**config.mk**
```make
export PLATFORM = ihp-sg13g2
export DESIGN_NAME = imm_control_unit
export DESIGN_NICKNAME = d
export VERILOG_FILES = /design/src/rtl/imm_control_unit.sv
export SDC_FILE = /design/constraint.sdc
export NUM_CORES = 1
export LEC_CHECK = 0
export ABC_AREA = 1
export BUFFER_PORTS_ARGS = -buffer_cell sg13g2_buf_2
export CORE_UTILIZATION = 45
export CTS_CLUSTER_SIZE = 6
export DETAILED_ROUTE_END_ITERATION = 10
export GPL_ROUTABILITY_DRIVEN = 0
export PLACE_DENSITY = 0.91
export SYNTH_ARGS = -nofsm -noshare
export SYNTH_HDL_FRONTEND = slang
export SYNTH_SLANG_ARGS = --single-unit
```
**constraint.sdc**
```tcl
create_clock -name clk -period 2.3 [get_ports clk]
set_input_delay 0.345 -clock clk [delete_from_list [all_inputs] [get_ports clk]]
set_output_delay 0.345 -clock clk [all_outputs]
set_load 0.05 [all_outputs]
```
**src/rtl/imm_control_unit.sv**
```systemverilog
// Hardwired Moore sequencer for the immediate ALU instructions addi/andi/ori.
// Outputs are registered from the next state so each strobe is clean for its whole state.
module imm_control_unit_chk (
  input logic       clk,
  input logic       clr,
  input logic [5:0] srcs
);
  a_one_bus_source: assert property (@(posedge clk) disable iff (clr) $onehot0(srcs));
endmodule

module imm_control_unit #(
  parameter logic [4:0] OP_ADDI = 5'b01100,
  parameter logic [4:0] OP_ANDI = 5'b01101,
  parameter logic [4:0] OP_ORI  = 5'b01110,
  parameter logic [4:0] ALU_ADD = 5'd3,
  parameter logic [4:0] ALU_AND = 5'd5,
  parameter logic [4:0] ALU_OR  = 5'd6,
  parameter logic [4:0] ALU_INC = 5'd19
) (
  input  logic        clk,
  input  logic        clr,
  input  logic        run,
  input  logic        stop,
  input  logic [31:0] ir,
  output logic        PCout,
  output logic        Zlowout,
  output logic        MDRout,
  output logic        Cout,
  output logic        Rout,
  output logic        BAout,
  output logic        MARin,
  output logic        PCin,
  output logic        MDRin,
  output logic        IRin,
  output logic        RYin,
  output logic        Zhighin,
  output logic        Zlowin,
  output logic        Rin,
  output logic        Gra,
  output logic        Grb,
  output logic        Grc,
  output logic        pc_increment,
  output logic        read,
  output logic        memoryRead,
  output logic        memoryWrite,
  output logic [4:0]  alu_control,
  output logic        busy,
  output logic        instr_done,
  output logic        illegal,
  output logic [3:0]  state
);
  typedef enum logic [3:0] {
    IDLE = 4'd0, T0 = 4'd1, T1 = 4'd2, T2 = 4'd3,
    T3 = 4'd4, T4 = 4'd5, T5 = 4'd6, HALT = 4'd7
  } state_t;

  typedef struct packed {
    logic pc_out, zlow_out, mdr_out, c_out, r_out;
    logic mar_in, pc_in, mdr_in, ir_in, ry_in, zhigh_in, zlow_in, r_in;
    logic gra, grb, pc_inc, rd, mem_rd, done, bsy;
    logic [4:0] alu;
  } ctrl_t;

  state_t     st, nxt;
  logic [4:0] op_q, op_nxt;
  logic       illegal_nxt;
  ctrl_t      ctrl, ctrl_nxt;
  logic       unused_ir;

  assign unused_ir = ^ir[26:0];

  function automatic logic is_legal(input logic [4:0] op);
    return (op == OP_ADDI) || (op == OP_ANDI) || (op == OP_ORI);
  endfunction

  function automatic ctrl_t decode(input state_t s, input logic [4:0] op);
    ctrl_t c;
    c = '0;
    case (s)
      T0: begin
        c.pc_out = 1'b1; c.mar_in = 1'b1; c.pc_inc = 1'b1; c.alu = ALU_INC;
        c.zhigh_in = 1'b1; c.zlow_in = 1'b1; c.bsy = 1'b1;
      end
      T1: begin
        c.zlow_out = 1'b1; c.pc_in = 1'b1; c.rd = 1'b1; c.mem_rd = 1'b1;
        c.mdr_in = 1'b1; c.bsy = 1'b1;
      end
      T2: begin
        c.mdr_out = 1'b1; c.ir_in = 1'b1; c.bsy = 1'b1;
      end
      T3: begin
        c.grb = 1'b1; c.r_out = 1'b1; c.ry_in = 1'b1; c.bsy = 1'b1;
      end
      T4: begin
        c.c_out = 1'b1; c.zhigh_in = 1'b1; c.zlow_in = 1'b1; c.bsy = 1'b1;
        case (op)
          OP_ADDI: c.alu = ALU_ADD;
          OP_ANDI: c.alu = ALU_AND;
          OP_ORI:  c.alu = ALU_OR;
          default: c.alu = 5'd0;
        endcase
      end
      T5: begin
        c.zlow_out = 1'b1; c.gra = 1'b1; c.r_in = 1'b1; c.done = 1'b1; c.bsy = 1'b1;
      end
      default: c = '0;
    endcase
    return c;
  endfunction

  // Next state, opcode capture and illegal flag; outputs decoded from where we are going
  always_comb begin
    nxt         = IDLE;
    op_nxt      = op_q;
    illegal_nxt = illegal;
    case (st)
      IDLE: nxt = run ? T0 : IDLE;
      T0:   nxt = T1;
      T1:   nxt = T2;
      T2:   nxt = T3;
      T3: begin
        op_nxt = ir[31:27];
        if (is_legal(ir[31:27])) begin
          nxt = T4;
        end else begin
          nxt         = HALT;
          illegal_nxt = 1'b1;
        end
      end
      T4:   nxt = T5;
      T5: begin
        if (stop) begin
          nxt = HALT;
        end else if (run) begin
          nxt = T0;
        end else begin
          nxt = IDLE;
        end
      end
      HALT:    nxt = HALT;
      default: nxt = IDLE;
    endcase
    ctrl_nxt = decode(nxt, op_nxt);
  end

  // State and registered strobes
  always_ff @(posedge clk) begin
    if (clr) begin
      st      <= IDLE;
      op_q    <= 5'd0;
      illegal <= 1'b0;
      ctrl    <= '0;
    end else begin
      st      <= nxt;
      op_q    <= op_nxt;
      illegal <= illegal_nxt;
      ctrl    <= ctrl_nxt;
    end
  end

  assign state        = st;
  assign PCout        = ctrl.pc_out;
  assign Zlowout      = ctrl.zlow_out;
  assign MDRout       = ctrl.mdr_out;
  assign Cout         = ctrl.c_out;
  assign Rout         = ctrl.r_out;
  assign BAout        = 1'b0;
  assign MARin        = ctrl.mar_in;
  assign PCin         = ctrl.pc_in;
  assign MDRin        = ctrl.mdr_in;
  assign IRin         = ctrl.ir_in;
  assign RYin         = ctrl.ry_in;
  assign Zhighin      = ctrl.zhigh_in;
  assign Zlowin       = ctrl.zlow_in;
  assign Rin          = ctrl.r_in;
  assign Gra          = ctrl.gra;
  assign Grb          = ctrl.grb;
  assign Grc          = 1'b0;
  assign pc_increment = ctrl.pc_inc;
  assign read         = ctrl.rd;
  assign memoryRead   = ctrl.mem_rd;
  assign memoryWrite  = 1'b0;
  assign alu_control  = ctrl.alu;
  assign busy         = ctrl.bsy;
  assign instr_done   = ctrl.done;

  imm_control_unit_chk u_chk (
    .clk  (clk),
    .clr  (clr),
    .srcs ({PCout, Zlowout, MDRout, Cout, Rout, BAout})
  );
endmodule

```
==> results_dict.tcl, run 1 <==
set metrics [dict create \
    status "complete, no violations" \
    ys_seq_elements 22 \
    drt-initial-drc-count 53 \
    port_buffers 36 \
    fill_cells 208 \
    yosysUniqueCellTypes 19 \
    synth.most_common_cell "dfrbpq_1" \
    fin_nets 208 \
    p_per_area_nw_per_um2 564 \
    postLayoutCoreUtil_pct 59.5 \
    clock_latency_ns 0.21 \
    htree_levels 2 \
    yosysTopAreaCell "dfrbpq_1" \
    clockRootBuffer "buf_2" \
    max_freq_mhz 797 \
    worst_pin_slew_ns 0.261 \
    core-area_um2 3860 \
    first_global_vias 861 \
    cp_max_fo 7 \
    dpl.hpwl_mm 2.81 \
    postSynthAreaPerCell_um2 15.4 \
    grt_pass1_wl_mm 5.49 \
    drt-metal2-wl_mm 1.78 \
    critPathLaunchType "register" \
    dr_wl_metal4_um 111 \
    vias_per_cell 4.84 \
    dp_cells 165 \
    required_ns 2.37 \
    rows 16 \
    first_pass_iters 4 \
    initial_core_util_pct 47.9 \
    wl_metal3_mm 1.55 \
    hold_viol 0 \
    clk_pin_slew_ns 0.07 \
    synthCells 120 \
    drt_wl_total_mm 3.44 \
    setup_violations 0 \
    ys.flop_type "dfrbpq_1" \
    ys_warn_count 1 \
    cts_tree "done" \
    drv_slew 0 \
    hold_buffers 0 \
    grt_util_all_layers_pct 5.48 \
    clock-sinks 22 \
    synth_common_cells "dfrbpq_1 (22), nand2_1 (19), buf_1 (17)" \
    diodes 0 \
    cts_buffers 5 \
    yosysSeqAreaShare_pct 58.2 \
    period_minus_slack_ns 1.26 \
    wl_per_cell_um 20.0 \
    ctsResizeCount 0 \
    critPathKind "register to register" \
    die-width_um 99.1 \
    antenna_left 0 \
    taps 0 \
    vias 832 \
    p_total_uw 1300 \
    syn_to_final_growth_pct 24.2 \
    floorplan.io_pins 69 \
    die_h_um 99.1 \
    crit_arrival_ns 1.33 \
    dieArea_um2 9830 \
    drv_fanout 0 \
    maxCapViolations 0 \
    power.leakage_uw 0.109 \
    setup_tns_ns 0 \
    hold_path.class "input pin to register" \
    relSlewSlack_pct 89.6 \
    multiInputGateArea_um2 535 \
    register_area_um2 1080 \
    min_period_over_period_pct 54.6 \
    synth_area_leaders "dfrbpq_1 (58%), nand2_1 (7.5%), buf_1 (6.7%)" \
    synth_area_um2 1850 \
    skew_ns 0.0104 \
    rsz0062_at_grt "false" \
    final_cells 172 \
    clk_path_buf_depth 2 \
    grt_start_max_net_pins 9 \
    route.detailed.drc 0 \
    antenna_found_initial 0 \
    drive_gt1_share_pct 26.7 \
    endpoint_kind "register" \
    ir_worst_vdd_mv 2.97 \
    cts_setup_buffers 0 \
    grt.overflow.total 0 \
    yosysTopAreaCellShare_pct 58.2 \
]
==> final cells by class <==
type | count | share of cell area, %
clock buffer | 5 | 1.97
clock inverter | 2 | 0.474
inverter | 15 | 4.34
multi-input combinational | 64 | 23.3
sequential | 22 | 46.9
tie | 27 | 8.52
timing repair buffer | 37 | 14.5
==> cells by family after synthesis <==
group	count (synthesis)	share of synthesized area, %
simple gates	51	22.3
buf+inv	32	12.1
flops	22	58.2
compound gates	13	6.67
other cells	2	0.784
==> sequential cells by signal, indices dropped and copies added (netlist names) <==
register      cells
illegal           1
op_q              5
instr_done        1
Grb               1
pc_increment      1
IRin              1
read              1
Cout              1
Zhighin           1
Zlowout           1
state             3
busy              1
alu_control       4
==> worst paths after layout <==
kind	startpoint	end	slack (ns)	cells after the start
setup / recovery	state[0]$_SDFF_PP0_	alu_control[1]$_SDFF_PP0_	1.04	8
hold / removal	clr	Grb$_SDFF_PP0_	0.31	2
setup reg to reg	state[0]$_SDFF_PP0_	alu_control[1]$_SDFF_PP0_	1.04	8
hold reg to reg	op_q[4]$_SDFF_PP0_	op_q[4]$_SDFF_PP0_	0.33	2
==> routing by layer <==
layer	global-route usage [%]	vias up	part of all wire, %
Metal1	-	452	-
Metal3	8.24	17	45
Metal2	14.2	363	52
Metal5	0	-	0
Metal4	0.254	0	3.2
==> cells in the final DEF, fill, tap and decap left out, drive strengths merged <==
cell,netlist,final
buf,17,42
dfrbpq,22,22
tiehi,1,22
nand2,19,19
nor2,17,17
inv,15,17
a21oi,10,10
nor3,6,6
tielo,1,5
nand3,4,4
o21ai,3,3
nor2b,2,2
nand4,2,2
and2,1,1
==> report_power, final <==
group / total (uW) / internal [uW] / switching, uW
sequential: 687 / 642 / 45.3
combinational: 483 / 121 / 362
clock: 126 / 46.0 / 79.7
total: 1300 / 809 / 487
==> metrics by stage <==
step	hold WS (ns)	worst slack (ns)	cell area, um2
detailed placement	0.310	1.03	2240
finish	0.313	1.04	2300
CTS	0.299	1.05	2300
global placement	0.287	1.09	2240
global route	0.294	0.898	2300
floorplan	0.281	1.15	2030
==> critical path, stage by stage (launching register included) <==
cell and delay (ns):
dfrbpq_1 0.29, inv_8 0.05, nand3_1 0.24, nand2_1 0.08
nand2_1 0.08, nor2_1 0.12, and2_1 0.12, nand2_1 0.06
a21oi_1 0.08
(Power assumes the default switching activity.)
==> run 2: changes to the inputs <==
--- a/config.mk
+++ b/config.mk
@@ -7,11 +7,11 @@
 export LEC_CHECK = 0
 export ABC_AREA = 1
 export BUFFER_PORTS_ARGS = -buffer_cell sg13g2_buf_2
-export CORE_UTILIZATION = 45
+export CORE_UTILIZATION = 44
 export CTS_CLUSTER_SIZE = 6
 export DETAILED_ROUTE_END_ITERATION = 10
 export GPL_ROUTABILITY_DRIVEN = 0
-export PLACE_DENSITY = 0.91
+export PLACE_DENSITY = 0.89
 export SYNTH_ARGS = -nofsm -noshare
 export SYNTH_HDL_FRONTEND = slang
 export SYNTH_SLANG_ARGS = --single-unit
==> constraint.sdc (replaced) <==
create_clock -name clk -period 1.21 [get_ports clk]
set_input_delay 0.1815 -clock clk [delete_from_list [all_inputs] [get_ports clk]]
set_output_delay 0.1815 -clock clk [all_outputs]
set_load 0.05 [all_outputs]
==> results_dict.tcl, run 2 (synthesized netlist as in run 1, its figures left out) <==
set metrics [dict create \
    reg2reg_slack_ns 0.12 \
    final_cells 178 \
    dp_cells 167 \
    p_per_area_nw_per_um2 1060 \
    largest_reg_flops 5 \
    postLayoutCoreUtil_pct 60.8 \
    fill_cells 210 \
    switching_share_pct 37.4 \
    endpoint_kind "register" \
    regToRegStartpoint "state[1]$_SDFF_PP0_" \
    drt_wl_total_mm 3.45 \
    first_pass_iters 5 \
    rsz0062_at_grt "false" \
    clockRootBuffer "buf_2" \
    route.detailed.drc 0 \
    period_minus_slack_ns 1.09 \
    mostFrequentLayoutCell "buf_2" \
    clock_latency_ns 0.20 \
    dieArea_um2 9970 \
    relSlewSlack_pct 92.7 \
    diodes 0 \
    hold_buffers 0 \
    initial_core_util_pct 47.6 \
    stdcell_area_um2 2370 \
    cp_max_fo 6 \
    drv_fanout 0 \
    r2r_end "alu_control[2]$_SDFF_PP0_" \
    ir_worst_vdd_mv 4.45 \
    core-area_um2 3890 \
    p_total_uw 2510 \
    vias_per_cell 4.86 \
    cts_tree "done" \
    antenna_found_initial 0 \
    drive_gt1_share_pct 30.3 \
    grt_start_max_net_pins 9 \
    power.leakage_uw 0.107 \
    p_sw_uw 940 \
    cts_buffers 5 \
    maxCapViolations 0 \
    syn_to_final_growth_pct 27.8 \
    seq_power_share_pct 52.1 \
    holdPathEnd "busy$_SDFF_PP0_" \
    critPathLaunchType "register" \
    crit_arrival_ns 1.16 \
    regMostFlops "op_q" \
    die-width_um 99.9 \
    setup_violations 0 \
    setup_tns_ns 0 \
    combPwrFrac_pct 38.5 \
    htree_levels 2 \
    grt_pass1_wl_mm 5.52 \
    floorplan.io_pins 69 \
    intPower_uw 1570 \
    fin_nets 214 \
    vias 865 \
    hold_path_startpoint "clr" \
    first_global_vias 884 \
    min_period_over_period_pct 89.9 \
    min_path_cells 2 \
    required_ns 1.29 \
    hold_viol 0 \
    hold_path.class "input pin to register" \
    reg2reg_depth 9 \
    max_freq_mhz 920 \
    worst_pin_slew_ns 0.184 \
    rows 16 \
    drv_slew 0 \
    drt-initial-drc-count 49 \
    dpl.hpwl_mm 2.75 \
    grt.overflow.total 0 \
    critPathKind "register to register" \
    skew_ns 0.0108 \
    clk_pin_slew_ns 0.07 \
    taps 0 \
    grt_util_all_layers_pct 5.29 \
    wl_per_cell_um 19.4 \
    die_h_um 99.9 \
    port_buffers 36 \
    status "complete, no violations" \
    clk_path_buf_depth 2 \
    final_cell_mix "buf_2 (42), tiehi (22), dfrbpq_1 (19), nand2_1 (18), nor2_1 (15)" \
    place_area_um2 2260 \
    antenna_left 0 \
    p_clk_share_pct 9.4 \
    clock-sinks 22 \
]
==> run 2: power by group through the flow <==
stage | Sequential (uW) | Combinational [uW] | Clock (uW)
floorplan | 1540 | 463 | 0
global placement | 1310 | 900 | 0
detailed placement | 1320 | 926 | 0
CTS | 1300 | 934 | 248
global route | 1320 | 1050 | 284
finish | 1310 | 967 | 237
==> run 2: area by class of cell <==
type	count	area [um2]	share of cell area (%)
inverter	15	102	4.29
timing repair buffer	43	386	16.3
sequential	22	1080	45.8
tie	27	196	8.28
multi-input combinational	64	543	22.9
clock inverter	2	10.9	0.460
clock buffer	5	45.4	1.92
==> run 2: worst max-delay path, stage by stage (launching register included) <==
cell and delay (ns):
dfrbpq_2 0.24, inv_4 0.04, nor2_2 0.03, inv_1 0.09, nor2_1 0.06, a21oi_2 0.08
nand2_1 0.07, nor2_2 0.12, nand3_1 0.14, a21oi_1 0.08
==> run 2: worst max-delay path by stage <==
stage	endpoint	slack [ns]	depth (start not counted)	from
4_1_cts	alu_control[1]$_SDFF_PP0_	0.03	8	state[0]$_SDFF_PP0_
2_1_floorplan	alu_control[1]$_SDFF_PP0_	0.06	7	state[2]$_SDFF_PP0_
5_1_grt	alu_control[1]$_SDFF_PP0_	0.005	9	state[1]$_SDFF_PP0_
3_3_place_gp	alu_control[0]$_SDFF_PP0_	0.11	9	state[1]$_SDFF_PP0_
3_5_place_dp	alu_control[1]$_SDFF_PP0_	0.02	9	state[1]$_SDFF_PP0_
6_report	alu_control[2]$_SDFF_PP0_	0.12	9	state[1]$_SDFF_PP0_
==> run 2: per-layer routing <==
layer   vias to the layer above  wire [um]  GRT usage [%]
Metal5                        -          0              0
Metal2                      380       1780           14.0
Metal1                      464          -              -
Metal4                        0         82              0
Metal3                       21       1590           7.95
==> run 2: stage by stage <==
step	worst slack (ns)	hold slack, ns
floorplan	0.0580	0.240
global placement	0.107	0.287
detailed placement	0.0230	0.296
CTS	0.0292	0.142
global route	0.00480	0.137
finish	0.122	0.150
==> run 2: what timing repair did <==
action / CTS / global route
gates resized for setup: 1 / 5
setup endpoints to repair: 1 / 8
pin swaps: 0 / 2
setup buffers: 0 / 4
==> run 3: changes to the inputs <==
--- a/config.mk
+++ b/config.mk
@@ -7,11 +7,12 @@
 export LEC_CHECK = 0
 export ABC_AREA = 1
 export BUFFER_PORTS_ARGS = -buffer_cell sg13g2_buf_2
-export CORE_UTILIZATION = 44
+export CORE_UTILIZATION = 45
+export CTS_BUF_LIST = sg13g2_buf_4 sg13g2_buf_8
 export CTS_CLUSTER_SIZE = 6
 export DETAILED_ROUTE_END_ITERATION = 10
 export GPL_ROUTABILITY_DRIVEN = 0
-export PLACE_DENSITY = 0.89
+export PLACE_DENSITY = 0.91
 export SYNTH_ARGS = -nofsm -noshare
 export SYNTH_HDL_FRONTEND = slang
 export SYNTH_SLANG_ARGS = --single-unit
==> results_dict.tcl, run 3 (synthesized netlist as in run 1, its figures left out) <==
set metrics [dict create \
    hold_viol 0 \
    pre_cts_ws_ns 0.0324 \
    maxCapViolations 0 \
    stdcell_area_um2 2390 \
    reg2reg_depth 9 \
    htree_levels 2 \
    regToRegStartpoint "state[2]$_SDFF_PP0_" \
    core-area_um2 3860 \
    max_stage_delay_ns 0.23 \
    grt.overflow.total 0 \
    fin_ws_ns 0.0937 \
    p_per_area_nw_per_um2 1090 \
    hold_path_startpoint "clr" \
    setup_violations 0 \
    ir_worst_vdd_mv 4.18 \
    first_global_vias 828 \
    reg2reg_slack_ns 0.09 \
    critPathKind "register to register" \
    cp_max_fo 5 \
    dieArea_um2 9830 \
    fin_nets 214 \
    p_clk_share_pct 12.2 \
    final_cell_mix "buf_2 (37), tiehi (22), dfrbpq_1 (20), nand2_1 (18)" \
    drive_gt1_share_pct 29.2 \
    r2r_end "alu_control[1]$_SDFF_PP0_" \
    power.leakage_uw 0.105 \
    dp_cells 167 \
    largest_reg_flops 5 \
    antenna_left 0 \
    worst_pin_slew_ns 0.200 \
    drt_wl_total_mm 3.41 \
    diodes 0 \
    max_freq_mhz 896 \
    intPower_uw 1650 \
    p_total_uw 2600 \
    vias 855 \
    die_h_um 99.1 \
    path_cells "inv_1, nor3_2, buf_2, nand2_1, nand2_1, nor2_1, and2_1, nand2_1, a21oi_1" \
    clk_path_buf_depth 2 \
    clock_latency_ns 0.19 \
    drt-initial-drc-count 53 \
    rsz0062_at_grt "false" \
    critPathLaunchType "register" \
    hold_path.class "input pin to register" \
    regMostFlops "op_q" \
    required_ns 1.27 \
    dpl.hpwl_mm 2.70 \
    seq_power_share_pct 50.4 \
    die-width_um 99.1 \
    skew_ns 0.00698 \
    relSlewSlack_pct 92.0 \
    antenna_found_initial 0 \
    taps 0 \
    clock-sinks 22 \
    syn_to_final_growth_pct 29.1 \
    port_buffers 36 \
    clockRootBuffer "buf_4" \
    drv_slew 0 \
    combPwrFrac_pct 37.4 \
    mostFrequentLayoutCell "buf_2" \
    status "complete, no violations" \
    clk_pin_slew_ns 0.05 \
    first_pass_iters 4 \
    cts_tree "done" \
    route.detailed.drc 0 \
    floorplan.io_pins 69 \
    grt_pass1_wl_mm 5.05 \
    grt_start_max_net_pins 9 \
    wl_per_cell_um 19.1 \
    holdPathEnd "instr_done$_SDFF_PP0_" \
    grt_util_all_layers_pct 5.01 \
    cts_buffers 5 \
    vias_per_cell 4.80 \
    min_period_over_period_pct 92.3 \
    cpMostUsedCell "nand2_1" \
    drv_fanout 0 \
    endpoint_kind "register" \
    switching_share_pct 36.6 \
    period_minus_slack_ns 1.12 \
    crit_arrival_ns 1.17 \
    cpMaxStageDelayCell "dfrbpq_1" \
    final_cells 178 \
    min_path_cells 2 \
    place_area_um2 2260 \
    rows 16 \
    initial_core_util_pct 47.9 \
    p_sw_uw 953 \
    setup_tns_ns 0 \
]
-- run 3: changes by cell type in the layout (fill, tap and decap cells not counted) --
cell      delta
buf_2        -5
buf_4        +5
dfrbpq_1     +1
dfrbpq_2     -1
inv_1        +1
inv_2        -1
-- run 3: layer usage --
metal | GRT usage, % | vias to the layer above | wire length [um]
Metal5 | 0 | - | 0
Metal4 | 0 | 0 | 40
Metal3 | 7.32 | 11 | 1540
Metal2 | 13.5 | 378 | 1830
Metal1 | - | 466 | -
-- run 3: repair_timing --
| item | 4_1_cts | 5_1_grt |
|---|---|---|
| setup buffers | 0 | 4 |
| hold buffers | 0 | 0 |
| endpoints found under the setup margin | 0 | 7 |
| gates resized for setup | 0 | 4 |
-- run 3: worst max-delay path by stage --
stage	startpoint	endpoint	slack (ns)	depth (start not counted)
finish	state[2]$_SDFF_PP0_	alu_control[1]$_SDFF_PP0_	0.09	9
global route	state[0]$_SDFF_PP0_	alu_control[2]$_SDFF_PP0_	0.0003	9
CTS	state[1]$_SDFF_PP0_	alu_control[1]$_SDFF_PP0_	0.01	9
detailed placement	state[1]$_SDFF_PP0_	alu_control[1]$_SDFF_PP0_	0.03	9
global placement	state[1]$_SDFF_PP0_	alu_control[0]$_SDFF_PP0_	0.12	9
floorplan	state[2]$_SDFF_PP0_	alu_control[1]$_SDFF_PP0_	0.06	7
-- run 3: power by group through the flow --
stage / clock, uW / sequential (uW) / combinational [uW]
finish: 317 / 1310 / 971
global route: 350 / 1330 / 1050
CTS: 326 / 1310 / 929
detailed placement: 0 / 1320 / 928
global placement: 0 / 1310 / 898
floorplan: 0 / 1540 / 463
-- run 3: final cells by class --
cell class	count	area (um2)
clock buffers	5	72.6
clock inverters	2	10.9
fillers	199	1470
inverters	15	99.8
multi-input cells	64	543
flip-flops and latches	22	1080
tie cells	27	196
repair buffers	43	386
-- run 3: stage by stage --
step,util (%),hold slack [ns]
final,61.9,0.168
after global routing,61.9,0.163
after CTS,60.6,0.162
after detailed placement,58.5,0.298
after global placement,58.5,0.287
after floorplan,-,0.240
-- run 3: critical path, delay by kind of cell, from the launching register on --
family                 cells  cell delay, ns
flip-flops                 1            0.23
AND/OR/NAND/NOR            6            0.46
buffers and inverters      2            0.21
AO/OA/AOI/OAI              1            0.08
